Note: the PDK is modified. The flow below ran on IHP SG13G2 with a modified .lib file, in which the cells' delays, pin capacitances and power were randomly rescaled. The results are therefore not those of the original IHP SG13G2. The other PDK files (.lef, .gds, wire RC) are unchanged.

==> config.mk <==
export PLATFORM = ihp-sg13g2
export DESIGN_NAME = mem_arbiter
export DESIGN_NICKNAME = d
export VERILOG_FILES = /design/src/rtl/mem_arbiter_pkg.sv /design/src/rtl/mem_timeout_ctr.sv /design/src/rtl/mem_arbiter.sv
export SDC_FILE = /design/constraint.sdc
export NUM_CORES = 1
export LEC_CHECK = 0
export BUFFER_PORTS_ARGS = -buffer_cell sg13g2_buf_2
export CAP_MARGIN = 20
export CORE_UTILIZATION = 45
export DETAILED_ROUTE_END_ITERATION = 10
export LIB_FILES = /design/modified/sg13g2_stdcell_typ_1p20V_25C.lib
export PLACE_DENSITY = 0.84
export SYNTH_ARGS = -nofsm -noshare
export SYNTH_HDL_FRONTEND = slang
export SYNTH_SLANG_ARGS = --single-unit
==> constraint.sdc <==
create_clock -name clk -period 4 [get_ports clk]
set_input_delay 0.4 -clock clk [delete_from_list [all_inputs] [get_ports clk]]
set_output_delay 0.4 -clock clk [all_outputs]
set_load 0.02 [all_outputs]
==> src/rtl/mem_arbiter_pkg.sv <==
`default_nettype none
// ----------------------------------------------------------------------------
// Module      : mem_arbiter_pkg
// Description : Shared FSM state encoding and data-port request codes.
// Revision    : 1.0 - initial release
// ----------------------------------------------------------------------------
package mem_arbiter_pkg;

    localparam logic [1:0] c_ST_IDLE    = 2'd0;
    localparam logic [1:0] c_ST_BUSY_IF = 2'd1;
    localparam logic [1:0] c_ST_BUSY_D  = 2'd2;

    // Same encoding as the decoder's mem_rw output; 2'b11 is treated as no request.
    localparam logic [1:0] c_RW_NONE  = 2'b00;
    localparam logic [1:0] c_RW_LOAD  = 2'b01;
    localparam logic [1:0] c_RW_STORE = 2'b10;

    function automatic logic rw_is_access(input logic [1:0] rw);
        return (rw == c_RW_LOAD) || (rw == c_RW_STORE);
    endfunction

endpackage
`default_nettype wire

==> src/rtl/mem_timeout_ctr.sv <==
`default_nettype none
// ----------------------------------------------------------------------------
// Module      : mem_timeout_ctr
// Description : Busy-cycle wait counter flagging the last allowed cycle.
// Revision    : 1.0 - initial release
// ----------------------------------------------------------------------------
module mem_timeout_ctr #(
    parameter int TIMEOUT = 16
) (
    input  logic clk,
    input  logic rst,
    input  logic clear,
    input  logic inc,
    output logic expired
);

    localparam int c_W = (TIMEOUT > 2) ? $clog2(TIMEOUT) : 1;

    logic [c_W-1:0] r_count;

    always_ff @(posedge clk) begin
        if (rst || clear) begin
            r_count <= '0;
        end else if (inc) begin
            r_count <= r_count + c_W'(1);
        end
    end

    assign expired = (r_count == c_W'(TIMEOUT - 1));

endmodule
`default_nettype wire

==> src/rtl/mem_arbiter.sv <==
`default_nettype none
// ----------------------------------------------------------------------------
// Module      : mem_arbiter
// Description : Fetch/data arbiter onto a single memory port with timeout.
// Revision    : 1.0 - initial release
// ----------------------------------------------------------------------------
module mem_arbiter
    import mem_arbiter_pkg::*;
#(
    parameter int STARVE_LIMIT = 4,
    parameter int TIMEOUT      = 16
) (
    input  logic        clk,
    input  logic        rst,
    input  logic        if_req,
    input  logic [31:0] if_addr,
    output logic        if_done,
    output logic [31:0] if_rdata,
    input  logic [1:0]  d_mem_rw,
    input  logic [31:0] d_addr,
    input  logic [31:0] d_wdata,
    output logic        d_done,
    output logic [31:0] d_rdata,
    output logic        err,
    output logic        mem_req,
    output logic        mem_we,
    output logic [31:0] mem_addr,
    output logic [31:0] mem_wdata,
    input  logic        mem_ack,
    input  logic [31:0] mem_rdata
);

    localparam int c_SW = $clog2(STARVE_LIMIT + 1);

    logic [1:0]      r_state;
    logic [c_SW-1:0] r_starve;

    logic w_busy;
    logic w_d_pend;
    logic w_idle_ok;
    logic w_starved;
    logic w_grant_if;
    logic w_grant_d;
    logic w_ack;
    logic w_expired;
    logic w_timeout;

    assign w_busy    = (r_state == c_ST_BUSY_IF) || (r_state == c_ST_BUSY_D);
    assign w_d_pend  = rw_is_access(d_mem_rw);
    // Requesters still see their done pulse this cycle, so nothing is granted yet.
    assign w_idle_ok = (r_state == c_ST_IDLE) && !if_done && !d_done;
    assign w_starved = (r_starve == c_SW'(STARVE_LIMIT));

    assign w_grant_if = w_idle_ok && if_req && (w_starved || !w_d_pend);
    assign w_grant_d  = w_idle_ok && w_d_pend && !w_grant_if;
    assign w_ack      = w_busy && mem_ack;
    assign w_timeout  = w_busy && !mem_ack && w_expired;

    mem_timeout_ctr #(
        .TIMEOUT (TIMEOUT)
    ) u_timeout (
        .clk     (clk),
        .rst     (rst),
        .clear   (w_grant_if || w_grant_d),
        .inc     (w_busy && !mem_ack),
        .expired (w_expired)
    );

    always_ff @(posedge clk) begin
        if (rst) begin
            r_state   <= c_ST_IDLE;
            r_starve  <= '0;
            mem_req   <= 1'b0;
            mem_we    <= 1'b0;
            mem_addr  <= '0;
            mem_wdata <= '0;
            if_done   <= 1'b0;
            d_done    <= 1'b0;
            err       <= 1'b0;
            if_rdata  <= '0;
            d_rdata   <= '0;
        end else begin
            if_done <= 1'b0;
            d_done  <= 1'b0;
            err     <= 1'b0;
            case (r_state)
                c_ST_IDLE: begin
                    if (w_grant_if) begin
                        r_state   <= c_ST_BUSY_IF;
                        r_starve  <= '0;
                        mem_req   <= 1'b1;
                        mem_we    <= 1'b0;
                        mem_addr  <= if_addr;
                        mem_wdata <= '0;
                    end else if (w_grant_d) begin
                        r_state   <= c_ST_BUSY_D;
                        mem_req   <= 1'b1;
                        mem_we    <= (d_mem_rw == c_RW_STORE);
                        mem_addr  <= d_addr;
                        mem_wdata <= (d_mem_rw == c_RW_STORE) ? d_wdata : '0;
                        if (if_req && !w_starved) begin
                            r_starve <= r_starve + c_SW'(1);
                        end
                    end
                end
                c_ST_BUSY_IF, c_ST_BUSY_D: begin
                    // An ack arriving on the last allowed cycle wins over the timeout.
                    if (w_ack || w_timeout) begin
                        r_state <= c_ST_IDLE;
                        mem_req <= 1'b0;
                        err     <= w_timeout;
                        if (r_state == c_ST_BUSY_IF) begin
                            if_done  <= 1'b1;
                            if_rdata <= w_ack ? mem_rdata : '0;
                        end else begin
                            d_done  <= 1'b1;
                            d_rdata <= (w_ack && !mem_we) ? mem_rdata : '0;
                        end
                    end
                end
                default: begin
                    r_state <= c_ST_IDLE;
                    mem_req <= 1'b0;
                end
            endcase
        end
    end

endmodule
`default_nettype wire

==> ihp-sg13g2_excerpts/config.mk <==
# Some lines of ihp-sg13g2/config.mk
# A value set with ?= is a default, which the design's own settings replace.
export DONT_USE_CELLS += \
sg13g2_lgcp_1 \
sg13g2_sighold \
sg13g2_slgcp_1 \
sg13g2_dfrbp_2
export MIN_ROUTING_LAYER    ?= Metal2
export MAX_ROUTING_LAYER    ?= Metal5
==> ihp-sg13g2_excerpts/tech.lef <==
# Some lines of ihp-sg13g2/lef/sg13g2_tech.lef
LAYER Metal2
  TYPE ROUTING ;
  DIRECTION VERTICAL ;
  PITCH 0.48 ;
  WIDTH 0.20 ;
END Metal2
LAYER Metal3
  TYPE ROUTING ;
  DIRECTION HORIZONTAL ;
  PITCH 0.42 ;
  WIDTH 0.20 ;
END Metal3
LAYER Metal4
  TYPE ROUTING ;
  DIRECTION VERTICAL ;
  PITCH 0.48 ;
  WIDTH 0.20 ;
END Metal4
LAYER Metal5
  TYPE ROUTING ;
  DIRECTION HORIZONTAL ;
  PITCH 0.42 ;
  WIDTH 0.20 ;
END Metal5
# Some lines of ihp-sg13g2/lef/sg13g2_stdcell.lef
SITE CoreSite
  CLASS CORE ;
  SIZE 0.48 BY 3.78 ;
END CoreSite
==> ihp-sg13g2_excerpts/setRC.tcl <==
# Some lines of ihp-sg13g2/setRC.tcl
# kohm/um and pF/um, for estimates until the routed wires are extracted.
set_layer_rc -layer Metal2 -resistance 2.53519E-03 -capacitance 1.69121E-04
set_layer_rc -layer Metal3 -resistance 1.54329E-03 -capacitance 1.82832E-04
set_layer_rc -layer Metal4 -resistance 6.31424E-04 -capacitance 1.66454E-04
set_layer_rc -layer Metal5 -resistance 6.84051E-04 -capacitance 8.57431E-05
set_wire_rc -signal -resistance 2.07259E-03 -capacitance 1.73072E-04
set_wire_rc -clock -resistance 2.48603E-03 -capacitance 1.44812E-04
==> ihp-sg13g2_excerpts/modified/cells.lib <==
/* modified .lib: these are not the original PDK's values */
/* Excerpt of the modified library that the flow read. Cells: for some kinds of gate, the type with
   the most total area after synthesis of the first run. It also covers part of the worst setup path
   after synthesis of the first run. Delay tables are given for some arcs of that path, cut to the
   rows and columns near its slews and loads. Of an arc's conditions, only those that set its delay
   on the path are kept. The other tables are samples, cut to their first index points. Other cells,
   attributes and tables are omitted. */
/* /design/modified/sg13g2_stdcell_typ_1p20V_25C.lib (modified) */
library (sg13g2_stdcell_typ_1p20V_25C) {
  delay_model : table_lookup;
  capacitive_load_unit (1,pf);
  leakage_power_unit : "1pW";
  time_unit : "1ns";
  voltage_unit : "1V";
  input_threshold_pct_fall : 50;
  input_threshold_pct_rise : 50;
  nom_voltage : 1.2;
  output_threshold_pct_fall : 50;
  output_threshold_pct_rise : 50;
  slew_lower_threshold_pct_fall : 20;
  slew_lower_threshold_pct_rise : 20;
  slew_upper_threshold_pct_fall : 80;
  slew_upper_threshold_pct_rise : 80;
  power_lut_template (POWER_7x7ds1) {
    variable_1 : input_transition_time;
    variable_2 : total_output_net_capacitance;
  }
  lu_table_template (TIMING_DELAY_7x7ds1) {
    variable_1 : input_net_transition;
    variable_2 : total_output_net_capacitance;
  }
  power_lut_template (passive_POWER_7x1ds1) {
    variable_1 : input_transition_time;
  }
  cell (sg13g2_a21o_1) {
    area : 12.7008;
    cell_leakage_power : 223.197;
    pin (X) {
      direction : "output";
      function : "((A1*A2)+B1)";
      timing () {
        related_pin : "B1";
        timing_sense : positive_unate;
        timing_type : combinational;
        when : "(A1 * !A2)";
        cell_rise (TIMING_DELAY_7x7ds1) {
          index_1 ("0.0966, 0.174");
          index_2 ("0.001, 0.0234, 0.039");
          values ( \
            "0.105208, 0.187304, 0.239827", \
            "0.130922, 0.215842, 0.268386" \
          );
        }
      }
      internal_power () {
        related_pin : "B1";
        rise_power (POWER_7x7ds1) {
          index_1 ("0.0186, 0.0966, 0.174");
          index_2 ("0.001, 0.0234, 0.039");
          values ( \
            "0.00546567, 0.00582959, 0.00583084", \
            "0.00515431, 0.00546317, 0.00558043", \
            "0.0051605, 0.00536619, 0.00537977" \
          );
        }
      }
    }
    pin (A1) {
      direction : "input";
      capacitance : 0.00214689;
      rise_capacitance : 0.00214088;
      fall_capacitance : 0.0021529;
    }
    pin (A2) {
      direction : "input";
      capacitance : 0.0022178;
      rise_capacitance : 0.0022526;
      fall_capacitance : 0.00218299;
    }
    pin (B1) {
      direction : "input";
      capacitance : 0.00207899;
      rise_capacitance : 0.00212981;
      fall_capacitance : 0.00202817;
    }
  }
  cell (sg13g2_a21oi_1) {
    area : 9.072;
    pin (Y) {
      direction : "output";
      function : "!((A1*A2)+B1)";
      timing () {
        related_pin : "A2";
        timing_sense : negative_unate;
        timing_type : combinational;
        cell_fall (TIMING_DELAY_7x7ds1) {
          index_1 ("0.0186, 0.0966");
          index_2 ("0.001, 0.0234");
          values ( \
            "0.0529089, 0.167274", \
            "0.0877555, 0.212455" \
          );
        }
      }
    }
    pin (A1) {
      direction : "input";
      capacitance : 0.002381;
      rise_capacitance : 0.00235888;
      fall_capacitance : 0.00240312;
    }
    pin (A2) {
      direction : "input";
      capacitance : 0.0024091;
      rise_capacitance : 0.0024457;
      fall_capacitance : 0.0023725;
    }
    pin (B1) {
      direction : "input";
      capacitance : 0.00227385;
      rise_capacitance : 0.00232955;
      fall_capacitance : 0.00221815;
    }
  }
  cell (sg13g2_and4_1) {
    area : 14.5152;
    cell_leakage_power : 118.489;
    pin (X) {
      direction : "output";
      function : "(A*B*C*D)";
      timing () {
        related_pin : "A";
        timing_sense : positive_unate;
        timing_type : combinational;
        cell_rise (TIMING_DELAY_7x7ds1) {
          index_1 ("0.0186, 0.0966, 0.174");
          index_2 ("0.001, 0.0234");
          values ( \
            "0.121748, 0.210416", \
            "0.15393, 0.243332", \
            "0.180215, 0.270598" \
          );
        }
      }
    }
    pin (A) {
      direction : "input";
      capacitance : 0.00267784;
      rise_capacitance : 0.00266273;
      fall_capacitance : 0.00269295;
    }
    pin (B) {
      direction : "input";
      capacitance : 0.00282024;
      rise_capacitance : 0.00285919;
      fall_capacitance : 0.00278128;
    }
    pin (C) {
      direction : "input";
      capacitance : 0.00281504;
      rise_capacitance : 0.00286452;
      fall_capacitance : 0.00276557;
    }
    pin (D) {
      direction : "input";
      capacitance : 0.00282404;
      rise_capacitance : 0.00288418;
      fall_capacitance : 0.00276389;
    }
  }
  cell (sg13g2_buf_1) {
    area : 7.2576;
    cell_leakage_power : 163.269;
    pin (X) {
      direction : "output";
      function : "A";
    }
    pin (A) {
      direction : "input";
      capacitance : 0.00185598;
      rise_capacitance : 0.00188004;
      fall_capacitance : 0.00183192;
    }
  }
  cell (sg13g2_buf_2) {
    area : 9.072;
    pin (X) {
      direction : "output";
      function : "A";
      timing () {
        related_pin : "A";
        timing_sense : positive_unate;
        timing_type : combinational;
        cell_rise (TIMING_DELAY_7x7ds1) {
          index_1 ("0.0186, 0.0966");
          index_2 ("0.001, 0.0468, 0.078");
          values ( \
            "0.0717674, 0.161539, 0.217558", \
            "0.119691, 0.210845, 0.266803" \
          );
        }
      }
    }
    pin (A) {
      direction : "input";
      capacitance : 0.00214779;
      rise_capacitance : 0.00218366;
      fall_capacitance : 0.00211193;
    }
  }
  cell (sg13g2_dfrbpq_1) {
    area : 48.9888;
    cell_leakage_power : 495.201;
    pin (Q) {
      direction : "output";
      function : "IQ";
      timing () {
        related_pin : "CLK";
        timing_sense : non_unate;
        timing_type : rising_edge;
        cell_rise (TIMING_DELAY_7x7ds1) {
          index_1 ("0.0186, 0.0966");
          index_2 ("0.001, 0.0234, 0.039");
          values ( \
            "0.217274, 0.307963, 0.368172", \
            "0.269497, 0.360986, 0.421356" \
          );
        }
      }
    }
    pin (CLK) {
      direction : "input";
      capacitance : 0.00290816;
      rise_capacitance : 0.00311782;
      fall_capacitance : 0.00266357;
      internal_power () {
        rise_power (passive_POWER_7x1ds1) {
          index_1 ("0.0186, 0.0966, 0.174");
          values ( \
            "0.0110468, 0.0106605, 0.0106869" \
          );
        }
      }
    }
    pin (D) {
      direction : "input";
      capacitance : 0.0014906;
      rise_capacitance : 0.00148001;
      fall_capacitance : 0.00150121;
    }
    pin (RESET_B) {
      direction : "input";
      capacitance : 0.00534099;
      rise_capacitance : 0.00535142;
      fall_capacitance : 0.0053323;
    }
    ff (IQ,IQN) {
      clear : "RESET_B'";
      clocked_on : "CLK";
      next_state : "D";
    }
  }
  cell (sg13g2_inv_1) {
    area : 5.4432;
    cell_leakage_power : 86.3144;
    pin (Y) {
      direction : "output";
      function : "!(A)";
      timing () {
        related_pin : "A";
        timing_sense : negative_unate;
        timing_type : combinational;
        cell_rise (TIMING_DELAY_7x7ds1) {
          index_1 ("0.0186, 0.0966, 0.174");
          index_2 ("0.001, 0.0234, 0.039");
          values ( \
            "0.020976, 0.0865948, 0.1307", \
            "0.0406301, 0.129927, 0.175789", \
            "0.0504485, 0.164251, 0.215462" \
          );
        }
      }
    }
    pin (A) {
      direction : "input";
      capacitance : 0.00275275;
      rise_capacitance : 0.00280243;
      fall_capacitance : 0.00270308;
    }
  }
  cell (sg13g2_nand3_1) {
    area : 9.072;
    cell_leakage_power : 91.544;
    pin (Y) {
      direction : "output";
      function : "!(A*B*C)";
      timing () {
        related_pin : "A";
        timing_sense : negative_unate;
        timing_type : combinational;
        cell_rise (TIMING_DELAY_7x7ds1) {
          index_1 ("0.0186, 0.0966, 0.174");
          index_2 ("0.001, 0.0234, 0.039");
          values ( \
            "0.0361222, 0.126036, 0.187003", \
            "0.0695048, 0.186639, 0.249566", \
            "0.0860699, 0.234797, 0.304976" \
          );
        }
      }
    }
    pin (A) {
      direction : "input";
      capacitance : 0.00293737;
      rise_capacitance : 0.00297405;
      fall_capacitance : 0.00290068;
    }
    pin (B) {
      direction : "input";
      capacitance : 0.00306968;
      rise_capacitance : 0.00317721;
      fall_capacitance : 0.00296215;
    }
    pin (C) {
      direction : "input";
      capacitance : 0.00303875;
      rise_capacitance : 0.00316226;
      fall_capacitance : 0.00291525;
    }
  }
  cell (sg13g2_nor3_1) {
    area : 9.072;
    cell_leakage_power : 126.462;
    pin (Y) {
      direction : "output";
      function : "!(A+B+C)";
      timing () {
        related_pin : "C";
        timing_sense : negative_unate;
        timing_type : combinational;
        cell_rise (TIMING_DELAY_7x7ds1) {
          index_1 ("0.0186, 0.0966");
          index_2 ("0.001, 0.0234");
          values ( \
            "0.102244, 0.47598", \
            "0.148666, 0.530695" \
          );
        }
      }
      internal_power () {
        related_pin : "C";
        rise_power (POWER_7x7ds1) {
          index_1 ("0.0186, 0.0966, 0.174");
          index_2 ("0.001, 0.0234, 0.039");
          values ( \
            "0.00200302, 0.00222335, 0.00221902", \
            "0.001912, 0.00207869, 0.00208886", \
            "0.00199141, 0.00204109, 0.00205165" \
          );
        }
      }
    }
    pin (A) {
      direction : "input";
      capacitance : 0.00249911;
      rise_capacitance : 0.00246521;
      fall_capacitance : 0.00253301;
    }
    pin (B) {
      direction : "input";
      capacitance : 0.00250848;
      rise_capacitance : 0.0025005;
      fall_capacitance : 0.00251646;
    }
    pin (C) {
      direction : "input";
      capacitance : 0.00240597;
      rise_capacitance : 0.00247023;
      fall_capacitance : 0.00234171;
    }
  }
  cell (sg13g2_o21ai_1) {
    area : 9.072;
    cell_leakage_power : 173.497;
    pin (Y) {
      direction : "output";
      function : "!((A1+A2)*B1)";
      timing () {
        related_pin : "A1";
        timing_sense : negative_unate;
        timing_type : combinational;
        cell_rise (TIMING_DELAY_7x7ds1) {
          index_1 ("0.0186, 0.0966, 0.174");
          index_2 ("0.001, 0.0234");
          values ( \
            "0.123657, 0.41371", \
            "0.176394, 0.473659", \
            "0.210685, 0.524965" \
          );
        }
      }
    }
    pin (A1) {
      direction : "input";
      capacitance : 0.00269724;
      rise_capacitance : 0.00277134;
      fall_capacitance : 0.00262314;
    }
    pin (A2) {
      direction : "input";
      capacitance : 0.00267248;
      rise_capacitance : 0.00282203;
      fall_capacitance : 0.00252293;
    }
    pin (B1) {
      direction : "input";
      capacitance : 0.0025677;
      rise_capacitance : 0.0026397;
      fall_capacitance : 0.00249571;
    }
  }
  cell (sg13g2_or3_1) {
    area : 12.7008;
    cell_leakage_power : 99.9769;
    pin (X) {
      direction : "output";
      function : "(A+B+C)";
      timing () {
        related_pin : "A";
        timing_sense : positive_unate;
        timing_type : combinational;
        cell_rise (TIMING_DELAY_7x7ds1) {
          index_1 ("0.0186, 0.0966, 0.174");
          index_2 ("0.001, 0.0234");
          values ( \
            "0.0690753, 0.141451", \
            "0.112823, 0.18562", \
            "0.142566, 0.216532" \
          );
        }
      }
    }
    pin (A) {
      direction : "input";
      capacitance : 0.00290554;
      rise_capacitance : 0.00291739;
      fall_capacitance : 0.0028937;
    }
    pin (B) {
      direction : "input";
      capacitance : 0.00283095;
      rise_capacitance : 0.00287211;
      fall_capacitance : 0.00278979;
    }
    pin (C) {
      direction : "input";
      capacitance : 0.00269145;
      rise_capacitance : 0.00279932;
      fall_capacitance : 0.00258359;
    }
  }
  cell (sg13g2_tiehi) {
    area : 7.2576;
    cell_leakage_power : 48.1949;
    pin (L_HI) {
      direction : "output";
      function : "1";
    }
  }
  cell (sg13g2_xnor2_1) {
    area : 14.5152;
    cell_leakage_power : 319.418;
    pin (Y) {
      direction : "output";
      function : "!(A^B)";
      timing () {
        related_pin : "A";
        timing_sense : positive_unate;
        timing_type : combinational;
        when : "B";
        cell_rise (TIMING_DELAY_7x7ds1) {
          index_1 ("0.0186, 0.0966");
          index_2 ("0.001, 0.0234, 0.039");
          values ( \
            "0.108658, 0.209945, 0.274401", \
            "0.154826, 0.257581, 0.322354" \
          );
        }
      }
    }
    pin (A) {
      direction : "input";
      capacitance : 0.0053407;
      rise_capacitance : 0.00537223;
      fall_capacitance : 0.00530917;
    }
    pin (B) {
      direction : "input";
      capacitance : 0.00483389;
      rise_capacitance : 0.00485413;
      fall_capacitance : 0.00481366;
    }
  }
}
# results with the modified .lib
The excerpt's cells in the synthesized netlist of the first run
{"cell": "dfrbpq_1", "n": 142, "total_area_um2": 6956.4}
{"cell": "a21o_1", "n": 98, "total_area_um2": 1244.7}
{"cell": "nor3_1", "n": 69, "total_area_um2": 626.0}
{"cell": "and4_1", "n": 33, "total_area_um2": 479.0}
{"cell": "or3_1", "n": 33, "total_area_um2": 419.1}
{"cell": "inv_1", "n": 70, "total_area_um2": 381.0}
{"cell": "buf_1", "n": 44, "total_area_um2": 319.3}
{"cell": "nand3_1", "n": 34, "total_area_um2": 308.4}
{"cell": "buf_2", "n": 24, "total_area_um2": 217.7}
{"cell": "xnor2_1", "n": 7, "total_area_um2": 101.6}
{"cell": "a21oi_1", "n": 7, "total_area_um2": 63.5}
{"cell": "o21ai_1", "n": 3, "total_area_um2": 27.2}
{"cell": "tiehi", "n": 1, "total_area_um2": 7.3}
{"cell": "other types (17)", "n": 206, "total_area_um2": 1988.5}
{"cell": "all cells", "n": 771, "total_area_um2": 13139.8}

Cell delays on the worst setup path before layout of the first run
OpenSTA, ideal clock, no wires.
{"block": "synth_path_start", "path_type": "input to register", "input_arrival_ns": 0.4000}
{"cell": "xnor2_1", "pins": "A->Y", "edge_in_out": "rise->rise", "in_slew_ns": 0.0000, "fanout": 2, "output_load_pF": 0.0043, "cell_delay_ns": 0.1126, "t_out_ns": 0.5126}
{"cell": "buf_2", "pins": "A->X", "edge_in_out": "rise->rise", "in_slew_ns": 0.0957, "fanout": 10, "output_load_pF": 0.0228, "cell_delay_ns": 0.1626, "t_out_ns": 0.6752}
{"cell": "a21oi_1", "pins": "A2->Y", "edge_in_out": "rise->fall", "in_slew_ns": 0.0762, "fanout": 1, "output_load_pF": 0.0021, "cell_delay_ns": 0.0847, "t_out_ns": 0.7599}
{"cell": "buf_2", "pins": "A->X", "edge_in_out": "fall->fall", "in_slew_ns": 0.0528, "fanout": 5, "output_load_pF": 0.0094, "cell_delay_ns": 0.1131, "t_out_ns": 0.8730}
{"cell": "buf_2", "pins": "A->X", "edge_in_out": "fall->fall", "in_slew_ns": 0.0372, "fanout": 10, "output_load_pF": 0.0246, "cell_delay_ns": 0.1299, "t_out_ns": 1.0029}
{"cell": "buf_4", "pins": "A->X", "edge_in_out": "fall->fall", "in_slew_ns": 0.0643, "fanout": 10, "output_load_pF": 0.0234, "cell_delay_ns": 0.1280, "t_out_ns": 1.1310}
{"cell": "nor3_1", "pins": "C->Y", "edge_in_out": "fall->rise", "in_slew_ns": 0.0436, "fanout": 1, "output_load_pF": 0.0021, "cell_delay_ns": 0.1361, "t_out_ns": 1.2671}
{"cell": "a21o_1", "pins": "B1->X", "edge_in_out": "rise->rise", "in_slew_ns": 0.1414, "fanout": 1, "output_load_pF": 0.0015, "cell_delay_ns": 0.1219, "t_out_ns": 1.3889}
{"block": "synth_capture", "arrival_ns": 1.3889, "required_time_ns": 3.8345, "slack_ns": 2.4456}

# results with the modified .lib
==> results_dict.tcl, run 1 <==
set metrics [dict create \
    slew_headroom_pct 82.2 \
    maxSlewViolCount 0 \
    multiInputGateArea_um2 5040 \
    clkSinkCount 142 \
    cp_max_fo 8 \
    finalHoldViolCount 0 \
    worstPathRequired_ns 4.29 \
    totalWireLength_mm 32.3 \
    antenna_found_initial 0 \
    critPathLaunchType "register" \
    start_util_pct 46.4 \
    power.density_nw_per_um2 238 \
    worstSetupEndpointType "register" \
    ctsHoldBuffers 0 \
    synth.area.top_cells "dfrbpq_1, a21o_1, nor3_1" \
    ys_seq_area_share_pct 52.9 \
    drc 0 \
    power.leakage_nw 728 \
    finClkSkew_ns 0.0100 \
    critPathSlowestCell "nor4_2" \
    insertedDiodeCount 0 \
    drv_fanout 1 \
    grt_setup_unrepaired "false" \
    clkTransAtPathRegs_ns 0.04 \
    wl_metal3_mm 14.6 \
    clockBufferDepth 3 \
    ir_worst_vdd_uv 2770 \
    crit_top_cell "buf_1" \
    reg2reg_depth 6 \
    cts_max_level 5 \
    clock_latency_ns 0.46 \
    holdWs_ns 0.180 \
    areaGrowthSynthToFinish_pct 39.0 \
    tightest_slew_ns 0.447 \
    metal2_length_mm 17.0 \
    track_usage_pct 10.0 \
    synth_ff_type "dfrbpq_1" \
    coreArea_um2 28300 \
    finalCritPeriodShare_pct 61.9 \
    status "finished with violations" \
    num_rows 44 \
    synth_top_cell_by_area "dfrbpq_1" \
    cts_inserted_buffers 49 \
    post_drt_via_cell_ratio 5.39 \
    holdPathStages 2 \
    dieArea_um2 42400 \
    metal4_length_um 743 \
    overflow 0 \
    wl_per_cell_um 25.6 \
    io_buffer_count 266 \
    tapCellCount 0 \
    cts_root_buf "buf_8" \
    grt_pass1_wl_mm 48.7 \
    finalSetupTns_ns 0 \
    yosysMostFrequentCell "dfrbpq_1" \
    die_width_um 206 \
    fmax_mhz 404 \
    synth_common_cells "dfrbpq_1, a21o_1, nor2_1" \
    netlist_area_um2 13100 \
    synth_seq_cells 142 \
    register_area_um2 6960 \
    first_global_vias 7195 \
    worstSetupPathType "reg -> reg" \
    slowest_delay_ns 0.45 \
    syn_avg_cell_area_um2 17.0 \
    min_period_ns 2.48 \
    dp_hpwl_mm 26.1 \
    cp_cell_sequence "nor4_2 > nand4_1 > a21oi_1 > buf_1 > buf_1 > a21o_1" \
    cts_tree "built" \
    finalSetupViolCount 0 \
    dieHeight_um 206 \
    yosysWarnings 1 \
    cts.repair.resized 0 \
    critPathArrivalTime_ns 2.76 \
    drv_cap 0 \
    gp_congestion 0.571 \
    syn_inst 771 \
    drive_gt1_share_pct 26.2 \
    final_nets 1384 \
    postCtsSetupBuffers 0 \
    ios 267 \
    fillCellCount 1436 \
    route.vias.total 6800 \
    synth_top_area_share_pct 52.9 \
    violations "fanout limit" \
    grt_max_degree 17 \
    dr.pass1.iters 5 \
    first_iter_violations 375 \
    synth_cell_types 30 \
    min_path_type "in -> reg" \
    drtAntennaViolNets 0 \
]
-- kinds of logic after synthesis --
logic type	Yosys count	synth area share [%]
buffers and inverters	149	8.62
AND/OR/NAND/NOR	331	23.8
flip-flops	142	52.9
other	1	0.0552
XOR/XNOR	7	0.773
AO/OA/AOI/OAI	141	13.8
-- final cells by class --
cell class	instances	area share (%)
tie	142	5.64
clock buffer	63	9.35
sequential	142	38.1
inverter	70	2.09
multi-input combinational	479	27.6
timing repair buffer	366	17.2
-- critical path, delay by kind of cell (launching register included) --
family | cells | cell delay (ns)
AO/OA/AOI/OAI | 2 | 0.63
AND/OR/NAND/NOR | 2 | 0.79
flip-flops | 1 | 0.32
buffers and inverters | 2 | 0.55
-- state kept, by name (all words and copies together) (netlist names) --
signal             count
d_done                 1
d_rdata               32
err                    1
if_done                1
if_rdata              32
mem_addr              32
mem_req                1
mem_wdata             32
mem_we                 1
r_starve               3
r_state                2
u_timeout.r_count      4
-- power by group --
group / internal (mW) / switching (mW)
logic: 0.189 / 0.347
registers: 2.08 / 0.0399
clock network: 1.19 / 0.493
total: 3.46 / 0.880
-- layout by cell type, fill, tap and decap left out --
cell type | synthesis | layout
a21o_1 | 98 | 98
a21oi_1 | 7 | 7
a221oi_1 | 32 | 32
a22oi_1 | 1 | 1
and2_1 | 1 | 1
and3_1 | 2 | 2
and4_1 | 33 | 33
buf_1 | 44 | 100
buf_16 | 0 | 16
buf_2 | 24 | 266
buf_4 | 5 | 14
buf_8 | 6 | 33
dfrbpq_1 | 142 | 142
inv_1 | 70 | 70
nand2_1 | 35 | 35
nand2_2 | 1 | 1
nand2b_1 | 1 | 1
nand3_1 | 34 | 34
nand3b_1 | 1 | 1
nand4_1 | 2 | 2
nor2_1 | 80 | 80
nor2b_1 | 34 | 34
nor3_1 | 69 | 69
nor4_1 | 2 | 2
nor4_2 | 1 | 1
o21ai_1 | 3 | 3
or2_1 | 1 | 1
or3_1 | 33 | 33
or4_1 | 1 | 1
tiehi | 1 | 142
xnor2_1 | 7 | 7
-- stage by stage --
step	setup WS [ns]	instances	util, %	area [µm²]	total power, mW
global route	1.22	1262	64.4	18300	4.50
global placement	1.34	1199	58.4	16600	2.66
CTS	1.44	1262	64.4	18300	4.36
finish	1.52	1262	64.4	18300	4.34
floorplan	2.45	912	-	14200	2.47
detailed placement	1.22	1199	58.4	16600	2.67
-- routing by layer --
metal	share of wire [%]	up-vias	track usage, %
Metal4	2.3	0	0
Metal1	-	3587	-
Metal5	0	-	0
Metal2	53	3093	24.8
Metal3	45	120	16.1
-- final timing paths --
kind	slack [ns]	to	start
max	1.52	mem_wdata[3]$_SDFFE_PP0P_	r_state[1]$_SDFFE_PP0P_
min	0.18	mem_wdata[23]$_SDFFE_PP0P_	d_wdata[23]
max reg2reg	1.52	mem_wdata[3]$_SDFFE_PP0P_	r_state[1]$_SDFFE_PP0P_
min reg2reg	0.41	if_rdata[17]$_SDFFE_PP0P_	if_rdata[17]$_SDFFE_PP0P_
Power figures use the tool's default switching activity.
==> run 2: changes to the inputs <==
--- a/config.mk
+++ b/config.mk
@@ -5,12 +5,13 @@
 export SDC_FILE = /design/constraint.sdc
 export NUM_CORES = 1
 export LEC_CHECK = 0
+export ABC_AREA = 1
 export BUFFER_PORTS_ARGS = -buffer_cell sg13g2_buf_2
 export CAP_MARGIN = 20
 export CORE_UTILIZATION = 45
 export DETAILED_ROUTE_END_ITERATION = 10
 export LIB_FILES = /design/modified/sg13g2_stdcell_typ_1p20V_25C.lib
-export PLACE_DENSITY = 0.84
+export PLACE_DENSITY = 0.86
 export SYNTH_ARGS = -nofsm -noshare
 export SYNTH_HDL_FRONTEND = slang
 export SYNTH_SLANG_ARGS = --single-unit
==> constraint.sdc (replaced) <==
create_clock -name clk -period 2 [get_ports clk]
set_input_delay 0.2 -clock clk [delete_from_list [all_inputs] [get_ports clk]]
set_output_delay 0.2 -clock clk [all_outputs]
set_load 0.02 [all_outputs]
# results with the modified .lib
==> run 2 against run 1 <==
The flow still finishes with violations (fanout limit). Critical path depth is 1 higher. Total power rose by 100%. Fmax is 33% higher. Non-clock buffer count is 52 higher. Cell count rose by 16%. Cell area increased by 6.0%.
==> results_dict.tcl, run 2 <==
set metrics [dict create \
    first_iter_violations 387 \
    power.density_nw_per_um2 453 \
    drive_gt1_share_pct 30.0 \
    clkTransAtPathRegs_ns 0.03 \
    tightest_slew_ns 0.403 \
    mostFrequentLayoutCells "buf_2, inv_1, nand2_1" \
    grt_pass1_wl_mm 51.9 \
    netlist_area_um2 13600 \
    die_width_um 209 \
    p_total_mw 8.76 \
    worstPathRequired_ns 2.27 \
    ios 267 \
    reg2reg_depth 7 \
    synth_seq_cells 142 \
    io_buffer_count 266 \
    finalCritPeriodShare_pct 93.4 \
    dieArea_um2 43600 \
    coreArea_um2 29500 \
    cts_root_buf "buf_8" \
    final_nets 1587 \
    p_int_mw 6.96 \
    syn_avg_cell_area_um2 15.0 \
    switching_power_mw 1.80 \
    antenna_found_initial 0 \
    worstSetupEndpointType "register" \
    num_rows 45 \
    power.leakage_nw 774 \
    drc 0 \
    grt.metal3_usage_pct 16.3 \
    top_usage_layer "Metal2" \
    ir_worst_vdd_uv 13500 \
    synth_cell_types 25 \
    cts_max_level 5 \
    slew_headroom_pct 83.9 \
    dr.pass1.iters 5 \
    gp_congestion 0.576 \
    first_global_vias 7547 \
    finalHoldViolCount 0 \
    sw_frac_of_total_pct 20.6 \
    track_usage_pct 10.2 \
    fmax_mhz 535 \
    use_metal2_pct 25.1 \
    critPathArrivalTime_ns 2.14 \
    clkPwrFrac_pct 38.5 \
    synth_top_cell_by_area "dfrbpq_1" \
    status "finished with violations" \
    areaGrowthSynthToFinish_pct 42.2 \
    drv_cap 0 \
    drv_fanout 1 \
    post_drt_via_cell_ratio 4.99 \
    overflow 0 \
    finClkSkew_ns 0.00726 \
    synth_common_cells "inv_1, nand2_1, dfrbpq_1" \
    clkSinkCount 142 \
    finalSetupViolCount 0 \
    critPathLaunchType "register" \
    yosysWarnings 1 \
    holdPathStages 3 \
    dp_hpwl_mm 25.8 \
    totalWireLength_mm 33.6 \
    yosysMostFrequentCell "inv_1" \
    p_seq_share_pct 48.5 \
    tapCellCount 0 \
    worstSetupPathType "reg -> reg" \
    grt_setup_unrepaired "false" \
    insertedDiodeCount 0 \
    violations "fanout limit" \
    finalSetupTns_ns 0 \
    clock_latency_ns 0.46 \
    maxSlewViolCount 0 \
    start_util_pct 46.2 \
    wl_per_cell_um 22.9 \
    layout_commonest_cell "buf_2" \
    synth_ff_type "dfrbpq_1" \
    cts_inserted_buffers 49 \
    min_path_type "in -> reg" \
    cts_tree "built" \
    drtAntennaViolNets 0 \
    synth_top_area_share_pct 51.1 \
    clockBufferDepth 3 \
    min_period_ns 1.87 \
    p_comb_share_pct 13.0 \
    dieHeight_um 209 \
    grt_use_metal4_pct 0.502 \
    grt_max_degree 17 \
    route.vias.total 7313 \
    syn_inst 910 \
    holdWs_ns 0.0231 \
    cp_max_fo 8 \
    synth.area.top_cells "dfrbpq_1, a21oi_1, nand2_1" \
    ys_seq_area_share_pct 51.1 \
]
run 2: changes by cell type in the layout (fill, tap and decap cells not counted), moves of 34 or more:
cell,previous run,this run
nand2_1,35,146
nor2_1,80,7
dlygate4sd3_1,0,37
a21oi_2,0,65
a21o_1,98,1
a21oi_1,7,139
nand3_1,34,76
nor2b_1,34,0
inv_1,70,188
nor3_1,69,3
run 2: worst paths after layout:
kind | endpoint | start | slack [ns]
worst max register to register | d_rdata[6]$_SDFFE_PP0P_ | u_timeout.r_count[0]$_SDFFE_PP0P_ | 0.13
worst max-delay path | d_rdata[6]$_SDFFE_PP0P_ | u_timeout.r_count[0]$_SDFFE_PP0P_ | 0.13
worst min-delay path | mem_wdata[20]$_SDFFE_PP0P_ | d_wdata[20] | 0.02
worst min register to register | if_rdata[26]$_SDFFE_PP0P_ | if_rdata[26]$_SDFFE_PP0P_ | 0.42
run 2: area by class of cell:
cell class | instances | area, µm²
Fill cell | 1426 | 10100
Sequential cell | 142 | 6960
Multi-Input combinational cell | 482 | 4540
Timing Repair Buffer | 418 | 3870
Clock buffer | 63 | 1710
Inverter | 218 | 1240
Tie cell | 142 | 1030
run 2: per-layer routing:
layer / up-vias / wire [µm]
Metal1: 3926 / -
Metal2: 3183 / 17300
Metal3: 200 / 15000
Metal4: 4 / 1300
Metal5: - / 12
run 2: what timing repair did:
item,in CTS,in global routing
setup buffers,0,5
hold endpoints to repair,39,0
hold buffers,37,0
resized for setup,0,1
endpoints found under the setup margin,0,19
run 2: kinds of logic after synthesis:
logic type	after synthesis	share of synthesized area, %
AND/OR/NAND/NOR	273	16.7
buffers and inverters	285	15.5
flip-flops	142	51.1
AO/OA/AOI/OAI	207	16.4
other	1	0.0533
XOR/XNOR	2	0.213
run 2: critical path: stages, from the launching register on:
cell and delay (ns):
dfrbpq_1 0.27, and2_1 0.15, nand3_1 0.28, a21oi_1 0.43, buf_1 0.31, a21oi_1 0.12, inv_1 0.05, a21oi_1 0.08
run 2: power by group through the flow:
stage	Clock, mW	Sequential, mW	Combinational, mW
floorplan	0	4.40	0.598
global placement	0	4.28	1.06
detailed placement	0	4.29	1.08
CTS	3.41	4.25	1.13
global route	3.55	4.27	1.27
finish	3.37	4.25	1.14
run 2: stage by stage:
step	instance area (µm²)	utilization [%]	instances	setup slack (ns)
after floorplan	14600	-	1051	0.548
after CTS	19300	65.5	1460	0.155
after global placement	17000	57.7	1360	0.210
after detailed placement	17000	57.7	1360	0.175
after global routing	19300	65.6	1465	0.00345
final	19300	65.6	1465	0.132
==> run 3: changes to the inputs <==
--- a/config.mk
+++ b/config.mk
@@ -8,10 +8,13 @@
 export ABC_AREA = 1
 export BUFFER_PORTS_ARGS = -buffer_cell sg13g2_buf_2
 export CAP_MARGIN = 20
-export CORE_UTILIZATION = 45
+export CELL_PAD_IN_SITES_DETAIL_PLACEMENT = 0
+export CELL_PAD_IN_SITES_GLOBAL_PLACEMENT = 1
+export CORE_MARGIN = 20
+export CORE_UTILIZATION = 36
 export DETAILED_ROUTE_END_ITERATION = 10
 export LIB_FILES = /design/modified/sg13g2_stdcell_typ_1p20V_25C.lib
-export PLACE_DENSITY = 0.86
+export PLACE_DENSITY = 0.89
 export SYNTH_ARGS = -nofsm -noshare
 export SYNTH_HDL_FRONTEND = slang
 export SYNTH_SLANG_ARGS = --single-unit
# results with the modified .lib
==> run 3 against run 2 <==
Combinational power is essentially flat. Die area is 26% higher. Critical endpoint is now mem_wdata[2]$_SDFFE_PP0P_. Largest cell class unchanged. Total power is essentially flat. Register-to-register slack improved by 0.06 ns. The flow still finishes with violations (fanout limit). Clock power about the same. First-iteration DRC count fell by 28%. Global-route usage down 2.2 points.
==> results_dict.tcl, run 3 (synthesis gave the netlist of run 2 again) <==
set metrics [dict create \
    grt_max_degree 17 \
    clkTransAtPathRegs_ns 0.03 \
    holdWs_ns 0.0206 \
    drv_cap 0 \
    dieHeight_um 234 \
    drc 0 \
    power.leakage_nw 1120 \
    critPathLaunchType "register" \
    grt_setup_unrepaired "false" \
    tapCellCount 0 \
    sw_frac_of_total_pct 20.5 \
    route.vias.total 7096 \
    grt_pass1_wl_mm 50.8 \
    worstSetupPathType "reg -> reg" \
    worstSetupEndpointType "register" \
    clockBufferDepth 3 \
    clkSinkCount 142 \
    finalHoldViolCount 0 \
    track_usage_pct 8.03 \
    layout_commonest_cell "buf_2" \
    antenna_found_initial 0 \
    worstPathRequired_ns 2.27 \
    finalSetupViolCount 0 \
    die_width_um 234 \
    clock_latency_ns 0.46 \
    maxSlewViolCount 0 \
    multiInputGateArea_um2 4540 \
    p_int_mw 6.96 \
    place_area_um2 16900 \
    drtAntennaViolNets 0 \
    ios 267 \
    dp_slack_ns 0.131 \
    switching_power_mw 1.79 \
    drv_fanout 1 \
    violations "fanout limit" \
    cts_tree "built" \
    fin_util_pct 53.1 \
    insertedDiodeCount 0 \
    p_total_mw 8.76 \
    first_global_vias 7445 \
    overflow 0 \
    start_util_pct 37.1 \
    totalWireLength_mm 33.8 \
    min_path_type "in -> reg" \
    cts_inserted_buffers 49 \
    timing.final.ws_setup_ns 0.195 \
    cts_root_buf "buf_8" \
    finalCritPeriodShare_pct 90.3 \
    dr.pass1.iters 4 \
    critPathArrivalTime_ns 2.08 \
    finalSetupTns_ns 0 \
    finClkSkew_ns 0.00658 \
    io_buffer_count 266 \
    coreArea_um2 36700 \
    place_inst 1349 \
    post_drt_via_cell_ratio 4.85 \
    cts_max_level 5 \
    mostFrequentLayoutCells "buf_2, inv_1, nand2_1" \
    min_period_ns 1.81 \
    slew_headroom_pct 89.0 \
    final_nets 1586 \
    cp_max_fo 8 \
    first_iter_violations 279 \
    wl_per_cell_um 23.1 \
    power.density_nw_per_um2 450 \
    drive_gt1_share_pct 30.2 \
    p_seq_share_pct 48.4 \
    fillCellCount 2143 \
    register_area_um2 6960 \
    dp_hpwl_mm 27.0 \
    fmax_mhz 554 \
    clkPwrFrac_pct 38.5 \
    areaGrowthSynthToFinish_pct 43.1 \
    gp_congestion 0.586 \
    tightest_slew_ns 0.276 \
    num_rows 50 \
    stdcell_count 1464 \
    ir_worst_vdd_uv 8070 \
    dieArea_um2 55000 \
    p_comb_share_pct 13.0 \
    fin_area_um2 19500 \
    status "finished with violations" \
]
## run 3: per-layer routing
layer	GRT usage, %	wire [µm]	vias up
Metal5	0	0	-
Metal1	-	-	3915
Metal2	19.3	17800	3108
Metal4	0	300	0
Metal3	13.4	15700	73
## run 3: timing repair
action / CTS / global route
resized for setup: 0 / 2
endpoints found under the setup margin: 0 / 22
setup buffers: 0 / 1
hold buffers: 48 / 3
hold endpoints to repair: 51 / 3
## run 3: worst paths after layout
path	start	endpoint	slack (ns)	cells after the start
min reg2reg	if_rdata[9]$_SDFFE_PP0P_	if_rdata[9]$_SDFFE_PP0P_	0.42	2
max	r_state[1]$_SDFFE_PP0P_	mem_wdata[2]$_SDFFE_PP0P_	0.19	7
max reg2reg	r_state[1]$_SDFFE_PP0P_	mem_wdata[2]$_SDFFE_PP0P_	0.19	7
min	d_wdata[14]	mem_wdata[14]$_SDFFE_PP0P_	0.02	3
## run 3: critical path, cell delays in order (launching register included)
cell and delay (ns):
dfrbpq_1 0.28, nor2_2 0.21, and2_1 0.19, nor2b_2 0.23
buf_2 0.20, buf_1 0.25, nand3_1 0.17, nand2_1 0.09
## run 3: power by group through the flow
stage / Combinational [mW] / Clock [mW] / Sequential [mW]
after floorplan: 0.598 / 0 / 4.40
after global placement: 1.08 / 0 / 4.28
after detailed placement: 1.08 / 0 / 4.29
after CTS: 1.14 / 3.44 / 4.25
after global routing: 1.27 / 3.58 / 4.26
final: 1.14 / 3.37 / 4.24
## run 3: area by class of cell
class	count	share of cell area, %
tie	142	5.29
timing repair buffer	417	20.5
multi-input combinational	482	23.3
inverter	218	6.37
clock buffer	63	8.77
sequential	142	35.7
